This design was run with a modified .lib file in place of the original IHP SG13G2 PDK's. Gate delays, capacitances and power were changed (see the excerpt below), so these are not the results of the original IHP SG13G2. The PDK's .lef, .gds and wire RC files are unchanged.

===== src/rtl/mux_n_pipe.sv =====
// Registered N:1 word multiplexer with valid/ready handshakes on every channel,
// explicit-select or round-robin arbitration, and a wrapping transfer counter.
module mux_n_pipe #(
  parameter int WIDTH  = 32,
  parameter int NUM_IN = 4,
  parameter int CNT_W  = 16,
  localparam int SELW  = (NUM_IN > 2) ? $clog2(NUM_IN) : 1
) (
  input  logic                    clk,
  input  logic                    reset_n,
  input  logic [NUM_IN*WIDTH-1:0] in_data,
  input  logic [NUM_IN-1:0]       in_valid,
  output logic [NUM_IN-1:0]       in_ready,
  input  logic                    Mode,
  input  logic [SELW-1:0]         Select,
  output logic [WIDTH-1:0]        out_data,
  output logic [SELW-1:0]         out_src,
  output logic                    out_valid,
  input  logic                    out_ready,
  output logic [CNT_W-1:0]        xfer_count
);

  localparam logic [SELW:0]   NUM_IN_W = (SELW+1)'(NUM_IN);
  localparam logic [SELW-1:0] LAST_CH  = SELW'(NUM_IN - 1);

  logic             active_q,    active_d;
  logic             outValid_q,  outValid_d;
  logic [WIDTH-1:0] outData_q,   outData_d;
  logic [SELW-1:0]  outSrc_q,    outSrc_d;
  logic [CNT_W-1:0] xferCount_q, xferCount_d;
  logic [SELW-1:0]  rrLast_q,    rrLast_d;

  logic             canLoad;
  logic             grantValid;
  logic [SELW-1:0]  grantIdx;
  logic [WIDTH-1:0] grantData;
  logic             xfer;

  assign canLoad = !outValid_q || out_ready;

  // Round-robin scan runs from farthest to nearest so the nearest valid
  // channel after rrLast_q is the last assignment and wins.
  always_comb begin
    logic [SELW-1:0] cand;
    cand       = '0;
    grantValid = 1'b0;
    grantIdx   = '0;
    if (!Mode) begin
      if ({1'b0, Select} < NUM_IN_W) begin
        grantValid = 1'b1;
        grantIdx   = Select;
      end
    end else begin
      for (int k = NUM_IN; k >= 1; k--) begin
        cand = SELW'((int'(rrLast_q) + k) % NUM_IN);
        if (in_valid[cand]) begin
          grantValid = 1'b1;
          grantIdx   = cand;
        end
      end
    end
  end

  always_comb begin
    grantData = '0;
    for (int i = 0; i < NUM_IN; i++) begin
      if (grantIdx == SELW'(i)) grantData = in_data[i*WIDTH +: WIDTH];
    end
  end

  // active_q keeps all ready low during reset and on the first edge after it.
  always_comb begin
    in_ready = '0;
    for (int i = 0; i < NUM_IN; i++) begin
      in_ready[i] = active_q && canLoad && grantValid && (grantIdx == SELW'(i));
    end
  end

  assign xfer = |(in_ready & in_valid);

  always_comb begin
    active_d    = 1'b1;
    outValid_d  = outValid_q;
    outData_d   = outData_q;
    outSrc_d    = outSrc_q;
    xferCount_d = xferCount_q;
    rrLast_d    = rrLast_q;
    if (xfer) begin
      outValid_d  = 1'b1;
      outData_d   = grantData;
      outSrc_d    = grantIdx;
      xferCount_d = xferCount_q + CNT_W'(1);
      if (Mode) rrLast_d = grantIdx;
    end else if (out_ready) begin
      outValid_d = 1'b0;
    end
  end

  always_ff @(posedge clk or negedge reset_n) begin
    if (!reset_n) begin
      active_q    <= 1'b0;
      outValid_q  <= 1'b0;
      outData_q   <= '0;
      outSrc_q    <= '0;
      xferCount_q <= '0;
      rrLast_q    <= LAST_CH;
    end else begin
      active_q    <= active_d;
      outValid_q  <= outValid_d;
      outData_q   <= outData_d;
      outSrc_q    <= outSrc_d;
      xferCount_q <= xferCount_d;
      rrLast_q    <= rrLast_d;
    end
  end

  assign out_valid  = outValid_q;
  assign out_data   = outData_q;
  assign out_src    = outSrc_q;
  assign xfer_count = xferCount_q;

endmodule


===== config.mk =====
export PLATFORM = ihp-sg13g2
export DESIGN_NAME = mux_n_pipe
export DESIGN_NICKNAME = d
export VERILOG_FILES = /design/src/rtl/mux_n_pipe.sv
export SDC_FILE = /design/constraint.sdc
export NUM_CORES = 1
export LEC_CHECK = 0
export BUFFER_PORTS_ARGS = -buffer_cell sg13g2_buf_4
export CAP_MARGIN = 40
export CORE_ASPECT_RATIO = 1.25
export CORE_MARGIN = 20
export CORE_UTILIZATION = 48
export DETAILED_ROUTE_END_ITERATION = 6
export GPL_ROUTABILITY_DRIVEN = 0
export GPL_TIMING_DRIVEN = 1
export HOLD_SLACK_MARGIN = 0.12
export LIB_FILES = /design/modified/sg13g2_stdcell_typ_1p20V_25C.lib
export PLACE_DENSITY_LB_ADDON = 0.25
export SYNTH_ARGS = -nofsm -noshare
export SYNTH_HDL_FRONTEND = slang
export SYNTH_SLANG_ARGS = --single-unit

===== constraint.sdc =====
create_clock -name clk -period 1.8 [get_ports clk]
set_input_delay 0.36 -clock clk [delete_from_list [all_inputs] [get_ports clk]]
set_output_delay 0.36 -clock clk [all_outputs]
set_load 0.02 [all_outputs]

===== ihp-sg13g2_excerpts/config.mk =====
# From ihp-sg13g2/config.mk (excerpt)
# A value set with ?= is a default, which the design's own settings replace.
export DONT_USE_CELLS += \
sg13g2_lgcp_1 \
sg13g2_sighold \
sg13g2_slgcp_1 \
sg13g2_dfrbp_2
export CORE_MARGIN ?= 17.5
export PLACE_DENSITY ?= 0.65
export MIN_ROUTING_LAYER    ?= Metal2
export MAX_ROUTING_LAYER    ?= Metal5

===== ihp-sg13g2_excerpts/tech.lef =====
# From ihp-sg13g2/lef/sg13g2_tech.lef (excerpt)
LAYER Metal1
  TYPE ROUTING ;
  DIRECTION HORIZONTAL ;
  PITCH 0.42 ;
  WIDTH 0.16 ;
END Metal1
LAYER Metal2
  TYPE ROUTING ;
  DIRECTION VERTICAL ;
  PITCH 0.48 ;
  WIDTH 0.20 ;
END Metal2
LAYER Metal3
  TYPE ROUTING ;
  DIRECTION HORIZONTAL ;
  PITCH 0.42 ;
  WIDTH 0.20 ;
END Metal3
LAYER Metal4
  TYPE ROUTING ;
  DIRECTION VERTICAL ;
  PITCH 0.48 ;
  WIDTH 0.20 ;
END Metal4
LAYER Metal5
  TYPE ROUTING ;
  DIRECTION HORIZONTAL ;
  PITCH 0.42 ;
  WIDTH 0.20 ;
END Metal5
# From ihp-sg13g2/lef/sg13g2_stdcell.lef (excerpt)
SITE CoreSite
  CLASS CORE ;
  SIZE 0.48 BY 3.78 ;
END CoreSite

===== ihp-sg13g2_excerpts/setRC.tcl =====
# From ihp-sg13g2/setRC.tcl (excerpt)
# Resistance in kohm and capacitance in pF, per um of wire. Final timing uses extracted values instead.
set_layer_rc -layer Metal2 -resistance 2.53519E-03 -capacitance 1.69121E-04
set_layer_rc -layer Metal3 -resistance 1.54329E-03 -capacitance 1.82832E-04
set_layer_rc -layer Metal4 -resistance 6.31424E-04 -capacitance 1.66454E-04
set_layer_rc -layer Metal5 -resistance 6.84051E-04 -capacitance 8.57431E-05
set_wire_rc -signal -resistance 2.07259E-03 -capacitance 1.73072E-04
set_wire_rc -clock -resistance 2.48603E-03 -capacitance 1.44812E-04

===== ihp-sg13g2_excerpts/modified/cells.lib =====
/* modified .lib (not the original values) */
/* An excerpt, not the whole library; the values are the modified ones that the flow read. It holds,
   for a selection of cell families, the type with the most total area after synthesis of run 1.
   Some cells of the worst setup path after layout of run 1 are included. Delay tables are given for
   some arcs of that path, cut to the rows and columns near its slews and loads. Where several
   tables fit an arc's edges, the slowest sets its delay; tables that set no delay on this path are
   left out. Further tables are examples, with their first few index points only. Everything else is
   left out. */
/* /design/modified/sg13g2_stdcell_typ_1p20V_25C.lib (modified) */
library (sg13g2_stdcell_typ_1p20V_25C) {
  delay_model : table_lookup;
  capacitive_load_unit (1,pf);
  leakage_power_unit : "1pW";
  time_unit : "1ns";
  voltage_unit : "1V";
  nom_voltage : 1.2;
  power_lut_template (POWER_7x7ds1) {
    variable_1 : input_transition_time;
    variable_2 : total_output_net_capacitance;
  }
  lu_table_template (TIMING_DELAY_7x7ds1) {
    variable_1 : input_net_transition;
    variable_2 : total_output_net_capacitance;
  }
  power_lut_template (passive_POWER_7x1ds1) {
    variable_1 : input_transition_time;
  }
  cell (sg13g2_a21o_1) {
    area : 12.7008;
    cell_leakage_power : 341.919;
    pin (X) {
      direction : "output";
      function : "((A1*A2)+B1)";
      max_capacitance : 0.3;
    }
    pin (A1) {
      direction : "input";
      capacitance : 0.00217406;
    }
    pin (A2) {
      direction : "input";
      capacitance : 0.00224587;
    }
    pin (B1) {
      direction : "input";
      capacitance : 0.0021053;
    }
  }
  cell (sg13g2_a21oi_1) {
    area : 9.072;
    pin (Y) {
      direction : "output";
      function : "!((A1*A2)+B1)";
      max_capacitance : 0.3;
      timing () {
        related_pin : "A2";
        timing_sense : negative_unate;
        timing_type : combinational;
        cell_rise (TIMING_DELAY_7x7ds1) {
          index_1 ("0.0186, 0.0966, 0.174");
          index_2 ("0.001, 0.0234, 0.039");
          values ( \
            "0.0549455, 0.186451, 0.276798", \
            "0.0831245, 0.219637, 0.310125", \
            "0.100136, 0.247476, 0.338835" \
          );
        }
      }
    }
    pin (A1) {
      direction : "input";
      capacitance : 0.00241114;
    }
    pin (A2) {
      direction : "input";
      capacitance : 0.00243959;
    }
    pin (B1) {
      direction : "input";
      capacitance : 0.00230263;
    }
  }
  cell (sg13g2_a221oi_1) {
    area : 14.5152;
    pin (Y) {
      direction : "output";
      function : "!((A1*A2)+(B1*B2)+C1)";
      max_capacitance : 0.3;
      timing () {
        related_pin : "B1";
        timing_sense : negative_unate;
        timing_type : combinational;
        when : "(A1 * !A2 * B2 * !C1)";
        cell_fall (TIMING_DELAY_7x7ds1) {
          index_1 ("0.0186, 0.0966");
          index_2 ("0.001, 0.0234, 0.039");
          values ( \
            "0.0456987, 0.140543, 0.204977", \
            "0.0772352, 0.182867, 0.247744" \
          );
        }
      }
    }
    pin (A1) {
      direction : "input";
      capacitance : 0.00237324;
    }
    pin (A2) {
      direction : "input";
      capacitance : 0.00240198;
    }
    pin (B1) {
      direction : "input";
      capacitance : 0.00233962;
    }
    pin (B2) {
      direction : "input";
      capacitance : 0.00241647;
    }
    pin (C1) {
      direction : "input";
      capacitance : 0.00228472;
    }
  }
  cell (sg13g2_and2_1) {
    area : 9.072;
    cell_leakage_power : 276.596;
    pin (X) {
      direction : "output";
      function : "(A*B)";
      max_capacitance : 0.3;
      timing () {
        related_pin : "A";
        timing_sense : positive_unate;
        timing_type : combinational;
        cell_rise (TIMING_DELAY_7x7ds1) {
          index_1 ("0.0186, 0.0966, 0.174");
          index_2 ("0.001, 0.0234, 0.039");
          values ( \
            "0.0464082, 0.0945574, 0.125149", \
            "0.068941, 0.117772, 0.14831", \
            "0.0837277, 0.133136, 0.163834" \
          );
        }
      }
    }
    pin (A) {
      direction : "input";
      capacitance : 0.00289852;
    }
    pin (B) {
      direction : "input";
      capacitance : 0.00289118;
    }
  }
  cell (sg13g2_buf_4) {
    area : 14.5152;
    pin (X) {
      direction : "output";
      function : "A";
      max_capacitance : 1.2;
      timing () {
        related_pin : "A";
        timing_sense : positive_unate;
        timing_type : combinational;
        cell_rise (TIMING_DELAY_7x7ds1) {
          index_1 ("0.0186, 0.0966, 0.174, 0.3294");
          index_2 ("0.001, 0.0936, 0.156");
          values ( \
            "0.0623592, 0.128895, 0.167635", \
            "0.0990546, 0.166632, 0.205169", \
            "0.125021, 0.194774, 0.233163", \
            "0.163694, 0.238169, 0.275587" \
          );
        }
      }
    }
    pin (A) {
      direction : "input";
      capacitance : 0.00381321;
    }
  }
  cell (sg13g2_buf_8) {
    area : 23.5872;
    cell_leakage_power : 1357.67;
    pin (X) {
      direction : "output";
      function : "A";
      max_capacitance : 2.4;
    }
    pin (A) {
      direction : "input";
      capacitance : 0.00882275;
    }
  }
  cell (sg13g2_dfrbpq_1) {
    area : 48.9888;
    cell_leakage_power : 760.669;
    pin (Q) {
      direction : "output";
      function : "IQ";
      max_capacitance : 0.3;
      timing () {
        related_pin : "CLK";
        timing_sense : non_unate;
        timing_type : rising_edge;
        cell_rise (TIMING_DELAY_7x7ds1) {
          index_1 ("0.0186, 0.0966, 0.174");
          index_2 ("0.001, 0.0234");
          values ( \
            "0.0890978, 0.126287", \
            "0.110513, 0.14803", \
            "0.125145, 0.162593" \
          );
        }
      }
    }
    pin (CLK) {
      direction : "input";
      capacitance : 0.00279738;
      internal_power () {
        rise_power (passive_POWER_7x1ds1) {
          index_1 ("0.0186, 0.0966, 0.174");
          values ( \
            "0.00751182, 0.00724914, 0.00726709" \
          );
        }
      }
    }
    pin (D) {
      direction : "input";
      capacitance : 0.00143382;
    }
    pin (RESET_B) {
      direction : "input";
      capacitance : 0.00513753;
    }
    ff (IQ,IQN) {
      clear : "RESET_B'";
      clocked_on : "CLK";
      next_state : "D";
    }
  }
  cell (sg13g2_inv_1) {
    area : 5.4432;
    cell_leakage_power : 122.856;
    pin (Y) {
      direction : "output";
      function : "!(A)";
      max_capacitance : 0.3;
      timing () {
        related_pin : "A";
        timing_sense : negative_unate;
        timing_type : combinational;
        cell_fall (TIMING_DELAY_7x7ds1) {
          index_1 ("0.0966, 0.174");
          index_2 ("0.001, 0.0234");
          values ( \
            "0.0369063, 0.109601", \
            "0.0468783, 0.141262" \
          );
        }
      }
    }
    pin (A) {
      direction : "input";
      capacitance : 0.00312552;
    }
  }
  cell (sg13g2_mux4_1) {
    area : 38.1024;
    cell_leakage_power : 702.112;
    pin (X) {
      direction : "output";
      function : "(A0*(!S0*!S1))+(A1*(S0*!S1))+(A2*(!S0*S1))+(A3*(S0*S1))";
      max_capacitance : 0.3;
      timing () {
        related_pin : "A0";
        timing_sense : positive_unate;
        timing_type : combinational;
        cell_rise (TIMING_DELAY_7x7ds1) {
          index_1 ("0.0186, 0.0966, 0.174");
          index_2 ("0.001, 0.0234, 0.039");
          values ( \
            "0.0962451, 0.152023, 0.183499", \
            "0.119312, 0.175184, 0.206673", \
            "0.138602, 0.195138, 0.226641" \
          );
        }
      }
      internal_power () {
        related_pin : "S1";
        rise_power (POWER_7x7ds1) {
          index_1 ("0.0186, 0.0966, 0.174");
          index_2 ("0.001, 0.0234");
          values ( \
            "0.00922122, 0.00959223", \
            "0.00958504, 0.0100344", \
            "0.00992226, 0.0102621" \
          );
        }
      }
    }
    pin (A0) {
      direction : "input";
      capacitance : 0.00230939;
    }
    pin (A1) {
      direction : "input";
      capacitance : 0.00229058;
    }
    pin (A2) {
      direction : "input";
      capacitance : 0.00230827;
    }
    pin (A3) {
      direction : "input";
      capacitance : 0.00235953;
    }
    pin (S0) {
      direction : "input";
      capacitance : 0.00684649;
    }
    pin (S1) {
      direction : "input";
      capacitance : 0.00416498;
    }
  }
  cell (sg13g2_nand2_1) {
    area : 7.2576;
    cell_leakage_power : 156.804;
    pin (Y) {
      direction : "output";
      function : "!(A*B)";
      max_capacitance : 0.3;
      timing () {
        related_pin : "A";
        timing_sense : negative_unate;
        timing_type : combinational;
        cell_rise (TIMING_DELAY_7x7ds1) {
          index_1 ("0.0186, 0.0966");
          index_2 ("0.001, 0.0234, 0.039");
          values ( \
            "0.020219, 0.0773057, 0.115785", \
            "0.038898, 0.115267, 0.155119" \
          );
        }
      }
    }
    pin (A) {
      direction : "input";
      capacitance : 0.00331882;
    }
    pin (B) {
      direction : "input";
      capacitance : 0.00342484;
    }
  }
  cell (sg13g2_nor2b_1) {
    area : 9.072;
    pin (Y) {
      direction : "output";
      function : "!(A+!B_N)";
      max_capacitance : 0.3;
      timing () {
        related_pin : "B_N";
        timing_sense : positive_unate;
        timing_type : combinational;
        cell_rise (TIMING_DELAY_7x7ds1) {
          index_1 ("0.0186, 0.0966, 0.174");
          index_2 ("0.001, 0.0234, 0.039");
          values ( \
            "0.0503234, 0.142239, 0.205096", \
            "0.0738003, 0.165889, 0.228939", \
            "0.0888923, 0.181108, 0.244135" \
          );
        }
      }
    }
    pin (A) {
      direction : "input";
      capacitance : 0.00239725;
    }
    pin (B_N) {
      direction : "input";
      capacitance : 0.00185806;
    }
  }
  cell (sg13g2_nor4_1) {
    area : 10.8864;
    cell_leakage_power : 132.683;
    pin (Y) {
      direction : "output";
      function : "!(A+B+C+D)";
      max_capacitance : 0.3;
      timing () {
        related_pin : "C";
        timing_sense : negative_unate;
        timing_type : combinational;
        cell_rise (TIMING_DELAY_7x7ds1) {
          index_1 ("0.0966, 0.174, 0.3294");
          index_2 ("0.001, 0.0234");
          values ( \
            "0.0850962, 0.273271", \
            "0.0969829, 0.290408", \
            "0.114284, 0.32497" \
          );
        }
      }
    }
    pin (A) {
      direction : "input";
      capacitance : 0.00244913;
    }
    pin (B) {
      direction : "input";
      capacitance : 0.00246246;
    }
    pin (C) {
      direction : "input";
      capacitance : 0.00243731;
    }
    pin (D) {
      direction : "input";
      capacitance : 0.00232272;
    }
  }
  cell (sg13g2_o21ai_1) {
    area : 9.072;
    cell_leakage_power : 179.829;
    pin (Y) {
      direction : "output";
      function : "!((A1+A2)*B1)";
      max_capacitance : 0.3;
      timing () {
        related_pin : "A1";
        timing_sense : negative_unate;
        timing_type : combinational;
        cell_rise (TIMING_DELAY_7x7ds1) {
          index_1 ("0.0186, 0.0966");
          index_2 ("0.001, 0.0234");
          values ( \
            "0.0608258, 0.203501", \
            "0.086767, 0.232989" \
          );
        }
      }
    }
    pin (A1) {
      direction : "input";
      capacitance : 0.00370871;
    }
    pin (A2) {
      direction : "input";
      capacitance : 0.00367466;
    }
    pin (B1) {
      direction : "input";
      capacitance : 0.00353059;
    }
  }
  cell (sg13g2_or4_1) {
    area : 14.5152;
    cell_leakage_power : 268.075;
    pin (X) {
      direction : "output";
      function : "(A+B+C+D)";
      max_capacitance : 0.3;
      timing () {
        related_pin : "A";
        timing_sense : positive_unate;
        timing_type : combinational;
        cell_rise (TIMING_DELAY_7x7ds1) {
          index_1 ("0.0186, 0.0966");
          index_2 ("0.001, 0.0234");
          values ( \
            "0.0398545, 0.0809427", \
            "0.0652717, 0.10627" \
          );
        }
      }
    }
    pin (A) {
      direction : "input";
      capacitance : 0.00248434;
    }
    pin (B) {
      direction : "input";
      capacitance : 0.00239726;
    }
    pin (C) {
      direction : "input";
      capacitance : 0.00236581;
    }
    pin (D) {
      direction : "input";
      capacitance : 0.002287;
    }
  }
  cell (sg13g2_tiehi) {
    area : 7.2576;
    cell_leakage_power : 108.584;
    pin (L_HI) {
      direction : "output";
      function : "1";
    }
  }
  cell (sg13g2_xor2_1) {
    area : 14.5152;
    cell_leakage_power : 262.44;
    pin (X) {
      direction : "output";
      function : "(A^B)";
      max_capacitance : 0.3;
      timing () {
        related_pin : "A";
        timing_sense : non_unate;
        timing_type : combinational;
        cell_rise (TIMING_DELAY_7x7ds1) {
          index_1 ("0.0186, 0.0966");
          index_2 ("0.001, 0.0234, 0.039");
          values ( \
            "0.0516791, 0.167787, 0.247309", \
            "0.0768588, 0.196915, 0.276696" \
          );
        }
      }
      internal_power () {
        related_pin : "B";
        rise_power (POWER_7x7ds1) {
          index_1 ("0.0186, 0.0966");
          index_2 ("0.001, 0.0234");
          values ( \
            "0.00868321, 0.00817157", \
            "0.00783166, 0.00776383" \
          );
        }
      }
    }
    pin (A) {
      direction : "input";
      capacitance : 0.00482603;
    }
    pin (B) {
      direction : "input";
      capacitance : 0.00431391;
    }
  }
}

The following results are with the modified .lib, not the original.
# ---- After elaboration in Yosys (flattened, before gate mapping)
# Index checks and enable logic that the tools add are counted.
dict set report op_classes {
  add_sub_neg 5
  n_lt_le_gt_ge 4
  eq_ne 3
  n_mux 24
  bitwise 1
  reduce_logical 12
}
# cell count
set op_table {}
lappend op_table {{$mux W32} 4}
lappend op_table {{$add A16 B1 Y16 const B} 1}
lappend op_table {{$lt A2 B3 Y1 const B} 4}
lappend op_table {{$mux W1} 11}
lappend op_table {{$mux W2} 5}
lappend op_table {{$bmux W1 S2} 4}
lappend op_table {{$logic_and A1 B1 Y1} 6}
lappend op_table {{$add A2 B1 Y2 const B} 2}
lappend op_table {{$add A2 B2 Y2 const B} 2}
lappend op_table {{$and A4 B4 Y4} 1}
lappend op_table {{$eq A2 B2 Y1 const B} 2}
lappend op_table {{$reduce_or A4 Y1} 1}
lappend op_table {{$eq A2 B1 Y1 const B} 1}
lappend op_table {{$logic_not A2 Y1} 1}
lappend op_table {{$reduce_and A2 Y1} 1}
lappend op_table {{$reduce_bool A2 Y1} 1}
lappend op_table {{$logic_not A1 Y1} 1}
lappend op_table {{$logic_or A1 B1 Y1} 1}
dict set report totals {
  ff_bits 54
  out_inout_bits 55
  wordCells 55
}

# ---- Depth between registers and ports, before layout
# Gate-level depths: netlist of run 1.
dict set report depth {
  depth_word 13
  depth_mapped 11
  mapped_depth_nobuf 6
}

# ---- Least setup slack after synthesis of run 1
# OpenSTA, ideal clock, no wires.
dict set report synth_timing {
  kind {in2out}
  startpoint {in in_valid[3]}
  endpoint {out in_ready[1]}
  t_arrival_ns 1.198
  required_ns 1.440
  path_slack_ns 0.242
  path_stages 9
  path_buffers 4
  path_cell_list {buf_8 -> inv_2 -> a21oi_1 -> a21o_1 -> buf_1 -> nor2_1 -> buf_2 -> buf_1 -> nor3_1}
}
dict set report synth_between {
  elab_chain_cells 9
}
# element line
set synth_lines {}
lappend synth_lines {{from (decl)} 12} ;# input logic [NUM_IN-1:0] in_valid,
lappend synth_lines {{$bmux W1 S2} 56} ;# if (in_valid[cand]) begin
lappend synth_lines {{$mux W1 (implied by the code)} 56}
lappend synth_lines {{$mux W2 / $mux W1 (equally long branches) (4 in series)} 56}
lappend synth_lines {{$mux W2 / $mux W1 (equally long branches)} 48} ;# if (!Mode) begin
lappend synth_lines {{$eq A2 B1 Y1 / $logic_and A1 B1 Y1 (equally long branches)} 75} ;# in_ready[i] = active_q && canLoad && grantValid && (grantIdx == SELW'(i));
lappend synth_lines {{$logic_and A1 B1 Y1 *} 75}
lappend synth_lines {{to (decl)} 13} ;# output logic [NUM_IN-1:0] in_ready,
# Mark *: on every way between the ends. The rest lies on a longest branch, timed or not. The select of a mux whose other input is x is not followed.

# ---- Worst setup path in the final report of run 1
dict set report layout_timing {
  startpoint {in in_valid[0]}
  endpoint {out in_ready[0]}
}
dict set report layout_between {
  elab_chain_cells 9
}
# element line
set layout_lines {}
lappend layout_lines {{$bmux W1 S2} 56}
lappend layout_lines {{$mux W1 (implied by the code)} 56}
lappend layout_lines {{$mux W2 / $mux W1 (equally long branches) (4 in series)} 56}
lappend layout_lines {{$mux W2 / $mux W1 (equally long branches)} 48}
lappend layout_lines {{$logic_not A2 Y1 / $logic_and A1 B1 Y1 (equally long branches)} 75}
lappend layout_lines {{$logic_and A1 B1 Y1 *} 75}
# Marks and branches as above.

# ---- Cells and area after synthesis of run 1, for the excerpt's cell types
# cell count area_um2
set synth_cells_by_type {}
lappend synth_cells_by_type {dfrbpq_1 54 2645.4}
lappend synth_cells_by_type {mux4_1 32 1219.3}
lappend synth_cells_by_type {xor2_1 14 203.2}
lappend synth_cells_by_type {nor4_1 12 130.6}
lappend synth_cells_by_type {nand2_1 16 116.1}
lappend synth_cells_by_type {buf_8 4 94.3}
lappend synth_cells_by_type {o21ai_1 10 90.7}
lappend synth_cells_by_type {a21o_1 6 76.2}
lappend synth_cells_by_type {a21oi_1 8 72.6}
lappend synth_cells_by_type {inv_1 10 54.4}
lappend synth_cells_by_type {buf_4 3 43.5}
lappend synth_cells_by_type {and2_1 4 36.3}
lappend synth_cells_by_type {nor2b_1 4 36.3}
lappend synth_cells_by_type {a221oi_1 2 29.0}
lappend synth_cells_by_type {or4_1 2 29.0}
lappend synth_cells_by_type {tiehi 1 7.3}
lappend synth_cells_by_type {{types not in the excerpt (17)} 83 1086.8}
lappend synth_cells_by_type {total 265 5971.2}

# ---- Worst setup path after layout of run 1, arc by arc
# Extracted parasitics: loads include the wires, and delays are computed at the effective capacitance, not at the whole load.
dict set report layout_launch {
  kind {in2out}
  port_arrival_ns 0.3600
}
# cell pins edges input_wire_delay_ns input_slew_ns fanout load_pF arc_delay_ns out_arrival_ns
set layout_path_arcs {}
lappend layout_path_arcs {buf_4 {A to X} {rise to rise} 0.0001 0.0001 6 0.0244 0.0703 0.4303}
lappend layout_path_arcs {nor2b_1 {B_N to Y} {rise to rise} 0.0003 0.0345 3 0.0114 0.0977 0.5283}
lappend layout_path_arcs {a221oi_1 {B1 to Y} {rise to fall} 0.0001 0.0788 2 0.0082 0.1034 0.6318}
lappend layout_path_arcs {a21oi_1 {A2 to Y} {fall to rise} 0.0001 0.0963 4 0.0166 0.1782 0.8101}
lappend layout_path_arcs {inv_1 {A to Y} {rise to fall} 0.0003 0.1613 4 0.0218 0.1292 0.9396}
lappend layout_path_arcs {nor4_1 {C to Y} {fall to rise} 0.0001 0.1036 1 0.0044 0.1150 1.0547}
lappend layout_path_arcs {buf_4 {A to X} {rise to rise} 0.0000 0.0996 1 0.0253 0.1176 1.1724}
dict set report layout_path_end {
  t_arrival_ns 1.1728
  required_ns 1.4400
  path_slack_ns 0.2672
}

The following results are with the modified .lib, not the original.
==> summary.md, run 1 <==
| Metric | Value |
|---|---|
| Status | `finished, final reports clean` |
| P per Cell Area | `508 nW/um2` |
| Distinct cells, synth | `33` |
| Delay-heaviest family, CP | `buffers and inverters` |
| TritonCTS Buffers | `9` |
| Crit-path cells | `buf_4 > nor2b_1 > a221oi_1 > a21oi_1 > inv_1 > nor4_1 > buf_4` |
| Ratio of cells with drive above 1 in the final layout | `0.443` |
| Max-fanout violation count | `0` |
| CP Class | `in -> out` |
| Final min period | `1.53 ns` |
| CP Capture Type | `primary output` |
| Post-synthesis sequential area ratio | `0.443` |
| All-Layer GR Usage | `0.0966` |
| Pre-CTS WS | `0.168 ns` |
| Crit path max-delay cell type | `a21oi_1` |
| R2r endpoint | `out_data[31]$_DFFE_PN0P_` |
| Max-cap viol count | `0` |
| Placed Instances | `474` |
| VDD IR-drop max | `approximately 11000 uV` |
| H-Tree Depth | `3` |
| First-pass GRT wire length | `23.7 mm` |
| DR WL/cell | `33.2 um` |
| Sequential share of power | `0.384` |
| # Taps | `0` |
| Fin Clk Skew | `0.00468 ns` |
| Critical path depth in cells | `7` |
| Longest Clk Path Bufs | `2` |
| Worst reg-to-reg setup slack | `between 0.4 and 0.5 ns` |
| Fin. max-slew vios | `0` |
| Routed Antenna Nets | `0` |
| Worst setup SP type | `input port` |
| GRT overflow | `0` |
| Worst R2R Start | `rrLast_q[0]$_DFFE_PN1P_` |
| Drt pass-1 iters | `4` |
| DP Wirelength | `14.2 mm` |
| Initial antenna violation count | `0` |
| Core Util, Final | `0.746` |
| Die H | `165 um` |
| Core Region | `12000 um2` |
| Post-synth top area share | `0.443` |
| Quantity of I/O buffers inserted on ports | `192` |
| Static leakage | `501 nW` |
| TNS Setup | `0 ns` |
| Largest stage delay on the critical path | `between 0.15 and 0.2 ns` |
| #FFs+latches synth | `54` |
| RSZ-0062 raised after global routing | `false` |
| Die area | `23000 um2` |
| Hold Vio Cnt, Final | `0` |
| Most used cell, CP | `buf_4` |
| Post-CTS setup buffers | `0` |
| Final Setup Violations | `0` |
| Worst EP required | `1.44 ns` |
| CP max FO | `6` |
| Largest net degree at the start of global routing | `9` |
| Hold Buf Count CTS | `0` |
| Internal | `3.26 mW` |
| Wirelength, routed | `around 16 mm` |
| DRC viols | `0` |
| Crit share post-route | `0.852` |
| Syn. warnings | `1` |
| # nets final | `623` |
| Worst EP arrival | `around 1.2 ns` |
| Root Buffer | `buf_4` |
| Vias post-DR | `2844` |
| Num ports | `193` |
| Ant. Diodes | `0` |
| Die X | `140 um` |
| CTS tree | `done` |
| Comb pwr share | `0.513` |
| DRT iter0 DRCs | `135` |
| Top-count cell post-synth | `dfrbpq_1` |
| Worst skew pair latency | `0.20 ns` |
| Synth area leaders | `dfrbpq_1 (44%), mux4_1 (20%), mux2_1 (10%)` |
| Mean post-synth cell area | `22.5 um2` |
| Ys flop type | `dfrbpq_1` |
| Cells after Synth | `265` |
| Non-filler cells, final | `485` |
| Via-to-Cell Ratio | `about 5.9` |
| Clk pin slew, worst setup/hold paths | `0.04 ns` |
| Starting density of the core | `0.497` |
| Rows | `32` |
| Final WS setup | `between 0.2 and 0.3 ns` |
| Headroom to the max-slew limit | `0.906` |
| Critical Path Source | `in_valid[0]` |
| Area growth syn-to-layout | `50.2%` |
| Worst min-delay path class | `reg -> reg` |
| Clk pwr share | `0.103` |
| CTS Sinks | `54` |
| Sw Ratio | `0.284` |
| NetSw | `1.30 mW` |
| Achievable Freq | `around 0.65 GHz` |
| CP Capture Point | `in_ready[0]` |
| Worst Path Buf+Inv | `3` |
| R2R depth | `8` |
| Vias in the first global route | `between 3000 and 4000` |
| Tightest Pin Transition | `0.235 ns` |
| Syn_nets | `403` |
| Mapped cell area | `5970 um2` |
| Cts repair resizes | `0` |
| Synth area leader | `dfrbpq_1` |
| Commonest cells in the synthesized netlist | `dfrbpq_1 (54), mux2_1 (33), mux4_1 (32), nand2_1 (16), xor2_1 (14)` |
[metrics by stage]
step	instance area (um2)	hold WS (ns)	power, mW
after detailed placement	8830	0.167	4.13
after global placement	8830	0.162	4.09
after floorplan	5970	0.188	3.05
final	8970	0.170	4.56
after global routing	8970	0.182	4.78
after CTS	8970	0.173	4.59
[sequential cells by signal, indices dropped and copies added, names as in the netlist]
signal and flops:
out_data 32, xfer_count 16, out_src 2, rrLast_q 2, active_q 1, out_valid 1
[routing by layer]
metal | wire length, um | track usage | vias up | part of all wire
Metal5 | 0 | 0 | - | 0
Metal4 | 141 | 0 | 0 | 0.0088
Metal3 | 7840 | 0.162 | 42 | 0.49
Metal2 | 8100 | 0.234 | 1290 | 0.50
Metal1 | - | - | 1512 | -
[power groups by stage]
stage / clock [mW] / combinational [mW] / sequential [mW]
final: 0.468 / 2.34 / 1.75
after global routing: 0.515 / 2.47 / 1.80
after CTS: 0.473 / 2.36 / 1.76
after detailed placement: 0 / 2.37 / 1.76
after global placement: 0 / 2.33 / 1.76
after floorplan: 0 / 1.10 / 1.95
[cell families (layout without fill, tap and decap cells)]
| logic type | Yosys count | in the layout | share of synthesized area |
|---|---|---|---|
| buf+inv | 29 | 249 | 0.0483 |
| xor+xnor | 16 | 16 | 0.0389 |
| other cells | 1 | 1 | 0.00122 |
| compound gates | 27 | 27 | 0.0468 |
| mux | 65 | 65 | 0.304 |
| flops | 54 | 54 | 0.443 |
| simple gates | 73 | 73 | 0.117 |
[area by class of cell]
class	count	area, um2
Timing Repair Buffer	227	3080
Fill cell	507	3050
Multi-Input combinational cell	181	3030
Sequential cell	54	2650
Clock buffer	9	131
Inverter	11	61.7
Clock inverter	2	10.9
Tie cell	1	7.26
[cells in the final DEF (no fill, tap or decap), types with 2 or more instances in the layout]
cell	instances
buf_4	202
dfrbpq_1	54
mux2_1	33
mux4_1	32
buf_1	24
nand2_1	16
xor2_1	14
inv_1	12
nor4_1	12
o21ai_1	10
buf_2	9
nand3_1	8
a21oi_1	8
nor3_1	8
a21o_1	6
nand2b_1	5
nor2b_1	4
and2_1	4
nor2_1	3
a221oi_1	2
or4_1	2
or2_1	2
and3_1	2
nand4_1	2
and4_1	2
xnor2_1	2
[worst min path at each step]
stage | start | to | slack [ns] | depth (start not counted)
CTS | xfer_count[15]$_DFFE_PN0P_ | xfer_count[15]$_DFFE_PN0P_ | 0.17 | 1
finish | xfer_count[15]$_DFFE_PN0P_ | xfer_count[15]$_DFFE_PN0P_ | 0.17 | 1
floorplan | xfer_count[15]$_DFFE_PN0P_ | xfer_count[15]$_DFFE_PN0P_ | 0.19 | 1
global placement | xfer_count[15]$_DFFE_PN0P_ | xfer_count[15]$_DFFE_PN0P_ | 0.16 | 1
detailed placement | xfer_count[15]$_DFFE_PN0P_ | xfer_count[15]$_DFFE_PN0P_ | 0.17 | 1
global route | xfer_count[15]$_DFFE_PN0P_ | xfer_count[15]$_DFFE_PN0P_ | 0.18 | 1
Power figures use the tool's default switching activity.
==> inputs of run 2 (changes only) <==
--- a/config.mk
+++ b/config.mk
@@ -7,7 +7,6 @@
 export LEC_CHECK = 0
 export BUFFER_PORTS_ARGS = -buffer_cell sg13g2_buf_4
 export CAP_MARGIN = 40
-export CORE_ASPECT_RATIO = 1.25
 export CORE_MARGIN = 20
 export CORE_UTILIZATION = 48
 export DETAILED_ROUTE_END_ITERATION = 6
The following results are with the modified .lib, not the original.
==> run 2 against run 1 <==
Clock skew down 0.0013 ns. Hold slack better by 0.0066 ns. Clock power up 0.9%. Core utilization is 1.5 points higher. Die area decreased by 0.24%. Count of clock-buffer cells in the layout stayed put. Total power increased by 0.31%. Worst setup slack got worse by 0.092 ns. Critical path depth is the same.
==> summary.md, run 2 (synthesized netlist as in run 1, its figures left out) <==
| Metric | Value |
|---|---|
| R2r endpoint | `out_data[23]$_DFFE_PN0P_ (was out_data[31]$_DFFE_PN0P_)` |
| Clk pin slew, worst setup/hold paths | `0.04 ns (about the same)` |
| # nets final | `622 (was 623)` |
| Max-fanout violation count | `0 (unchanged)` |
| Vias post-DR | `2850 (was 2844)` |
| Worst EP required | `1.44 ns (about the same)` |
| Headroom to the max-slew limit | `0.903 (was 0.906)` |
| CTS tree | `done (unchanged)` |
| All-Layer GR Usage | `0.0970 (was 0.0966)` |
| Crit path max-delay cell type | `a21oi_1 (unchanged)` |
| First-pass GRT wire length | `24.4 mm (was 23.7 mm)` |
| Hold Path Stages | `1 (unchanged)` |
| Ant. Diodes | `0 (unchanged)` |
| Comb pwr share | `0.514 (was 0.513)` |
| Routed Antenna Nets | `0 (unchanged)` |
| Most used cell, CP | `buf_4 (unchanged)` |
| Worst setup SP type | `input port (unchanged)` |
| Crit-path cells | `buf_4 > nor2b_1 > a221oi_1 > a21oi_1 > inv_1 > nor4_1 > buf_4 (unchanged)` |
| Die X | `152 um (was 140 um)` |
| Quantity of I/O buffers inserted on ports | `192 (unchanged)` |
| CP max FO | `6 (unchanged)` |
| Largest net degree at the start of global routing | `9 (unchanged)` |
| Tightest Pin Transition | `0.244 ns (was 0.235 ns)` |
| Post-Place Cell Area | `8820 um2 (was 8830 um2)` |
| RSZ-0062 raised after global routing | `false (unchanged)` |
| Core Region | `11800 um2 (was 12000 um2)` |
| Critical Path Source | `in_valid[0] (unchanged)` |
| Largest stage delay on the critical path | `0.22 ns (was 0.18 ns)` |
| CP Capture Type | `primary output (unchanged)` |
| Via-to-Cell Ratio | `5.89 (was 5.86)` |
| Vias in the first global route | `3151 (was 3120)` |
| NetSw | `1.31 mW (was 1.30 mW)` |
| Worst R2R Start | `rrLast_q[0]$_DFFE_PN1P_ (unchanged)` |
| Final min period | `1.63 ns (was 1.53 ns)` |
| Sw Ratio | `0.286 (was 0.284)` |
| # Taps | `0 (unchanged)` |
| Rows | `28 (was 32)` |
| Worst EP arrival | `1.27 ns (was 1.17 ns)` |
| Fin. max-slew vios | `0 (unchanged)` |
| Hold Buf Count CTS | `0 (unchanged)` |
| Hold_sp | `xfer_count[15]$_DFFE_PN0P_ (unchanged)` |
| Clk pwr share | `0.103 (about the same)` |
| Wirelength, routed | `16.5 mm (was 16.1 mm)` |
| R2R depth | `8 (unchanged)` |
| TritonCTS Buffers | `9 (unchanged)` |
| Drt pass-1 iters | `5 (was 4)` |
| Static leakage | `475 nW (was 501 nW)` |
| H-Tree Depth | `3 (unchanged)` |
| Delay-heaviest family, CP | `buffers and inverters (unchanged)` |
| Worst reg-to-reg setup slack | `0.37 ns (was 0.44 ns)` |
| Fin Clk Skew | `0.00339 ns (was 0.00468 ns)` |
| Worst Path Buf+Inv | `3 (unchanged)` |
| Area growth syn-to-layout | `50.1% (was 50.2%)` |
| Number of flip-flops in the largest register | `32 (unchanged)` |
| Worst skew pair latency | `0.20 ns (about the same)` |
| P per Cell Area | `510 nW/um2 (was 508 nW/um2)` |
| CTS Sinks | `54 (unchanged)` |
| DRC viols | `0 (unchanged)` |
| Cts repair resizes | `0 (unchanged)` |
| Worst min-delay path class | `reg -> reg (unchanged)` |
| Crit share post-route | `0.903 (was 0.852)` |
| Root Buffer | `buf_4 (unchanged)` |
| Hold EP | `xfer_count[15]$_DFFE_PN0P_ (unchanged)` |
| GRT overflow | `0 (unchanged)` |
| Sequential share of power | `0.383 (was 0.384)` |
| Max-cap viol count | `0 (unchanged)` |
| Most frequent cells in the layout | `buf_4 (202), dfrbpq_1 (54), mux2_1 (33), mux4_1 (32), buf_1 (28) (was buf_4 (202), dfrbpq_1 (54), mux2_1 (33), mux4_1 (32), buf_1 (24))` |
| Ratio of cells with drive above 1 in the final layout | `0.434 (was 0.443)` |
| Initial antenna violation count | `0 (unchanged)` |
| Longest Clk Path Bufs | `2 (unchanged)` |
| Core Util, Final | `0.761 (was 0.746)` |
| Starting density of the core | `0.507 (was 0.497)` |
| CP Class | `in -> out (unchanged)` |
| DR WL/cell | `34.0 um (was 33.2 um)` |
| TNS Setup | `0 ns (unchanged)` |
| Num ports | `193 (unchanged)` |
| Most common cell after layout, fill and taps aside | `buf_4 (unchanged)` |
| Final Setup Violations | `0 (unchanged)` |
| Die H | `152 um (was 165 um)` |
| Status | `finished, final reports clean (unchanged)` |
| Achievable Freq | `0.615 GHz (was 0.652 GHz)` |
| Internal | `3.27 mW (was 3.26 mW)` |
| Cell area after layout | `8960 um2 (was 8970 um2)` |
| Die area | `23000 um2 (about the same)` |
| Post-CTS setup buffers | `0 (unchanged)` |
| Hold Vio Cnt, Final | `0 (unchanged)` |
| DP Wirelength | `14.4 mm (was 14.2 mm)` |
| DRT iter0 DRCs | `168 (was 135)` |
| VDD IR-drop max | `4880 uV (was 11100 uV)` |
[run 2: cell count changes in the layout (fill, tap and decap cells not counted)]
cell,previous run,this run
buf_2,9,3
buf_8,1,2
buf_1,24,28
[run 2: worst reg2reg max path: cells and delay by family, from the launching register on]
family | cells | stage delay [ns]
AOI/OAI and AO/OA | 2 | 0.40
buffers and inverters | 2 | 0.31
DFF | 1 | 0.15
muxes | 1 | 0.14
and+or+nand+nor | 3 | 0.37
[run 2: layout make-up]
type                       instances  area, um2
tie                                1       7.26
inverter                          11       61.7
multi-input combinational        181       3030
clock inverter                     2       10.9
clock buffer                       9        131
timing repair buffer             226       3080
sequential                        54       2650
fill                             480       2820
[run 2: power by group through the flow]
stage	combinational [mW]	sequential, mW	clock, mW
finish	2.35	1.75	0.472
global route	2.48	1.79	0.529
CTS	2.37	1.76	0.489
detailed placement	2.37	1.76	0
global placement	2.33	1.76	0
floorplan	1.10	1.95	0
[run 2: metal layers]
| layer | global-route usage | routed length, um | vias up |
|---|---|---|---|
| Metal1 | - | - | 1517 |
| Metal2 | 0.249 | 8870 | 1269 |
| Metal3 | 0.151 | 7200 | 64 |
| Metal4 | 0.000395 | 381 | 0 |
| Metal5 | 0 | 0 | - |
[run 2: worst max-delay path by stage]
stage / endpoint / slack [ns] / cells after the start
finish: in_ready[0] / 0.17 / 7
detailed placement: out_data[19]$_DFFE_PN0P_ / 0.12 / 9
CTS: in_ready[0] / 0.19 / 7
global placement: out_data[10]$_DFFE_PN0P_ / 0.19 / 9
global route: in_ready[0] / 0.11 / 7
floorplan: in_ready[1] / 0.24 / 9
[run 2: stage by stage]
step / setup WS (ns) / total power [mW] / std cells / hold slack, ns
final: 0.175 / 4.57 / 484 / 0.177
after global routing: 0.107 / 4.80 / 484 / 0.190
after CTS: 0.188 / 4.61 / 484 / 0.179
after detailed placement: 0.125 / 4.13 / 473 / 0.165
after global placement: 0.187 / 4.09 / 473 / 0.163
after floorplan: 0.242 / 3.05 / 265 / 0.188
==> inputs of run 3 (changes only) <==
--- a/config.mk
+++ b/config.mk
@@ -8,7 +8,7 @@
 export BUFFER_PORTS_ARGS = -buffer_cell sg13g2_buf_4
 export CAP_MARGIN = 40
 export CORE_MARGIN = 20
-export CORE_UTILIZATION = 48
+export CORE_UTILIZATION = 40
 export DETAILED_ROUTE_END_ITERATION = 6
 export GPL_ROUTABILITY_DRIVEN = 0
 export GPL_TIMING_DRIVEN = 1
The following results are with the modified .lib, not the original.
==> run 3 against run 2 <==
Via count is essentially flat. Non-clock buffer count is 1 lower. Die area rose by 15%. Hold slack lost 0.0073 ns. Total power is 0.21% higher. Core utilization down 13 points. Largest cell class unchanged. Largest power group unchanged. Cell count is 0.21% lower. Count of clock-buffer cells in the layout did not move. Sequential power barely moved.
==> summary.md, run 3 (synthesized netlist as in run 1, its figures left out) <==
| Metric | Value |
|---|---|
| Status | `finished, final reports clean (unchanged)` |
| Starting density of the core | `0.418 (was 0.507)` |
| CTS tree | `done (unchanged)` |
| DRT iter0 DRCs | `145 (was 168)` |
| TritonCTS Buffers | `9 (unchanged)` |
| Max-cap viol count | `0 (unchanged)` |
| Ratio of cells with drive above 1 in the final layout | `0.441 (was 0.434)` |
| Crit share post-route | `0.915 (was 0.903)` |
| Ant. Diodes | `0 (unchanged)` |
| Final Setup Violations | `0 (unchanged)` |
| Initial antenna violation count | `0 (unchanged)` |
| Hold Buf Count CTS | `0 (unchanged)` |
| Clk pwr share | `0.104 (was 0.103)` |
| Post-Place Cell Area | `8820 um2 (about the same)` |
| Hold Vio Cnt, Final | `0 (unchanged)` |
| Comb pwr share | `0.515 (was 0.514)` |
| Sw Ratio | `0.288 (was 0.286)` |
| Internal | `3.26 mW (was 3.27 mW)` |
| Area of the multi-input gates | `3030 um2 (unchanged)` |
| # Taps | `0 (unchanged)` |
| TNS Setup | `0 ns (unchanged)` |
| Static leakage | `764 nW (was 475 nW)` |
| Die H | `162 um (was 152 um)` |
| Area growth syn-to-layout | `50.1% (about the same)` |
| H-Tree Depth | `3 (unchanged)` |
| Final min period | `1.65 ns (was 1.63 ns)` |
| Number of flip-flops in the largest register | `32 (unchanged)` |
| Worst EP required | `1.44 ns (about the same)` |
| Wirelength, routed | `16.2 mm (was 16.5 mm)` |
| Most frequent cells in the layout | `buf_4 (202), dfrbpq_1 (54), mux2_1 (33), mux4_1 (32), buf_1 (24) (was buf_4 (202), dfrbpq_1 (54), mux2_1 (33), mux4_1 (32), buf_1 (28))` |
| Core Region | `14300 um2 (was 11800 um2)` |
| DRC viols | `0 (unchanged)` |
| Longest Clk Path Bufs | `2 (unchanged)` |
| Fin. max-slew vios | `0 (unchanged)` |
| CTS Sinks | `54 (unchanged)` |
| Total power | `4.58 mW (was 4.57 mW)` |
| Hold Path Stages | `1 (unchanged)` |
| RSZ-0062 raised after global routing | `false (unchanged)` |
| Headroom to the max-slew limit | `0.906 (was 0.903)` |
| Quantity of I/O buffers inserted on ports | `192 (unchanged)` |
| NetSw | `1.32 mW (was 1.31 mW)` |
| Num ports | `193 (unchanged)` |
| Register area | `2650 um2 (unchanged)` |
| Cell area after layout | `8960 um2 (about the same)` |
| Worst min-delay path class | `reg -> reg (unchanged)` |
| Vias in the first global route | `3130 (was 3151)` |
| Fillers | `696 (was 480)` |
| Fin Clk Skew | `0.00504 ns (was 0.00339 ns)` |
| Die area | `26300 um2 (was 23000 um2)` |
| Root Buffer | `buf_4 (unchanged)` |
| Die X | `162 um (was 152 um)` |
| Sequential share of power | `0.381 (was 0.383)` |
| GRT overflow | `0 (unchanged)` |
| CP max FO | `7 (was 6)` |
| Via-to-Cell Ratio | `5.90 (was 5.89)` |
| CP Capture Type | `primary output (unchanged)` |
| Vias post-DR | `2852 (was 2850)` |
| Achievable Freq | `0.607 GHz (was 0.615 GHz)` |
| # nets final | `621 (was 622)` |
| DP Wirelength | `14.1 mm (was 14.4 mm)` |
| CP Class | `in -> out (unchanged)` |
| Most common cell after layout, fill and taps aside | `buf_4 (unchanged)` |
| Rows | `31 (was 28)` |
| Tightest Pin Transition | `0.235 ns (was 0.244 ns)` |
| Largest net degree at the start of global routing | `9 (unchanged)` |
| Clk pin slew, worst setup/hold paths | `0.04 ns (about the same)` |
| R2R depth | `8 (unchanged)` |
| Cts repair resizes | `0 (unchanged)` |
| VDD IR-drop max | `7360 uV (was 4880 uV)` |
| Worst setup SP type | `input port (unchanged)` |
| Worst skew pair latency | `0.20 ns (about the same)` |
| Post-CTS setup buffers | `0 (unchanged)` |
| All-Layer GR Usage | `0.0822 (was 0.0970)` |
| Drt pass-1 iters | `4 (was 5)` |
| First-pass GRT wire length | `23.7 mm (was 24.4 mm)` |
| Max-fanout violation count | `0 (unchanged)` |
| P per Cell Area | `511 nW/um2 (was 510 nW/um2)` |
| DR WL/cell | `33.5 um (was 34.0 um)` |
| Worst EP arrival | `1.29 ns (was 1.27 ns)` |
| Routed Antenna Nets | `0 (unchanged)` |
==> run 3: cell types whose count changed in the layout (fill, tap and decap cells not counted), sizes merged <==
cell,change
buf,-1
==> run 3: layout make-up <==
class	instances	area share
repair buffers	225	0.343
multi-input cells	181	0.338
flip-flops and latches	54	0.295
clock buffers	9	0.0146
inverters	11	0.00688
clock inverters	2	0.00121
tie cells	1	0.000810
==> run 3: final timing paths <==
check                                           start                          to  slack [ns]
max in group asynchronous                     reset_n    out_data[14]$_DFFE_PN0P_        1.07
min                        xfer_count[15]$_DFFE_PN0P_  xfer_count[15]$_DFFE_PN0P_        0.17
min reg2reg                xfer_count[15]$_DFFE_PN0P_  xfer_count[15]$_DFFE_PN0P_        0.17
max                                       in_valid[0]                 in_ready[0]        0.15
max reg2reg                   rrLast_q[0]$_DFFE_PN1P_    out_data[30]$_DFFE_PN0P_        0.44
min in group asynchronous                     reset_n   xfer_count[7]$_DFFE_PN0P_        0.29
==> run 3: layer usage <==
layer,track usage,up-vias,wire (um),part of all wire
Metal5,0,-,0,0
Metal3,0.124,26,6930,0.43
Metal2,0.216,1319,8990,0.56
Metal4,0,0,255,0.016
Metal1,-,1507,-,-
==> run 3: worst max-delay path, cell delays in order <==
cell and delay (ns):
buf_4 0.07, nor2b_1 0.10, a221oi_1 0.10, a21oi_1 0.23, inv_1 0.17, nor4_1 0.13
buf_4 0.12
==> run 3: power groups by stage <==
stage | Clock (mW) | Combinational (mW) | Sequential [mW]
2_1_floorplan | 0 | 1.10 | 1.95
3_3_place_gp | 0 | 2.36 | 1.75
3_5_place_dp | 0 | 2.38 | 1.76
4_1_cts | 0.489 | 2.39 | 1.75
5_1_grt | 0.528 | 2.49 | 1.79
6_report | 0.475 | 2.36 | 1.75
==> run 3: per-stage QoR <==
step,hold slack (ns),utilization,setup slack (ns),std cells
5_1_grt,0.188,0.627,0.0507,483
4_1_cts,0.170,0.627,0.173,483
6_report,0.169,0.627,0.154,483
2_1_floorplan,0.188,-,0.242,265
3_5_place_dp,0.165,0.617,0.153,472
3_3_place_gp,0.164,0.617,0.198,472
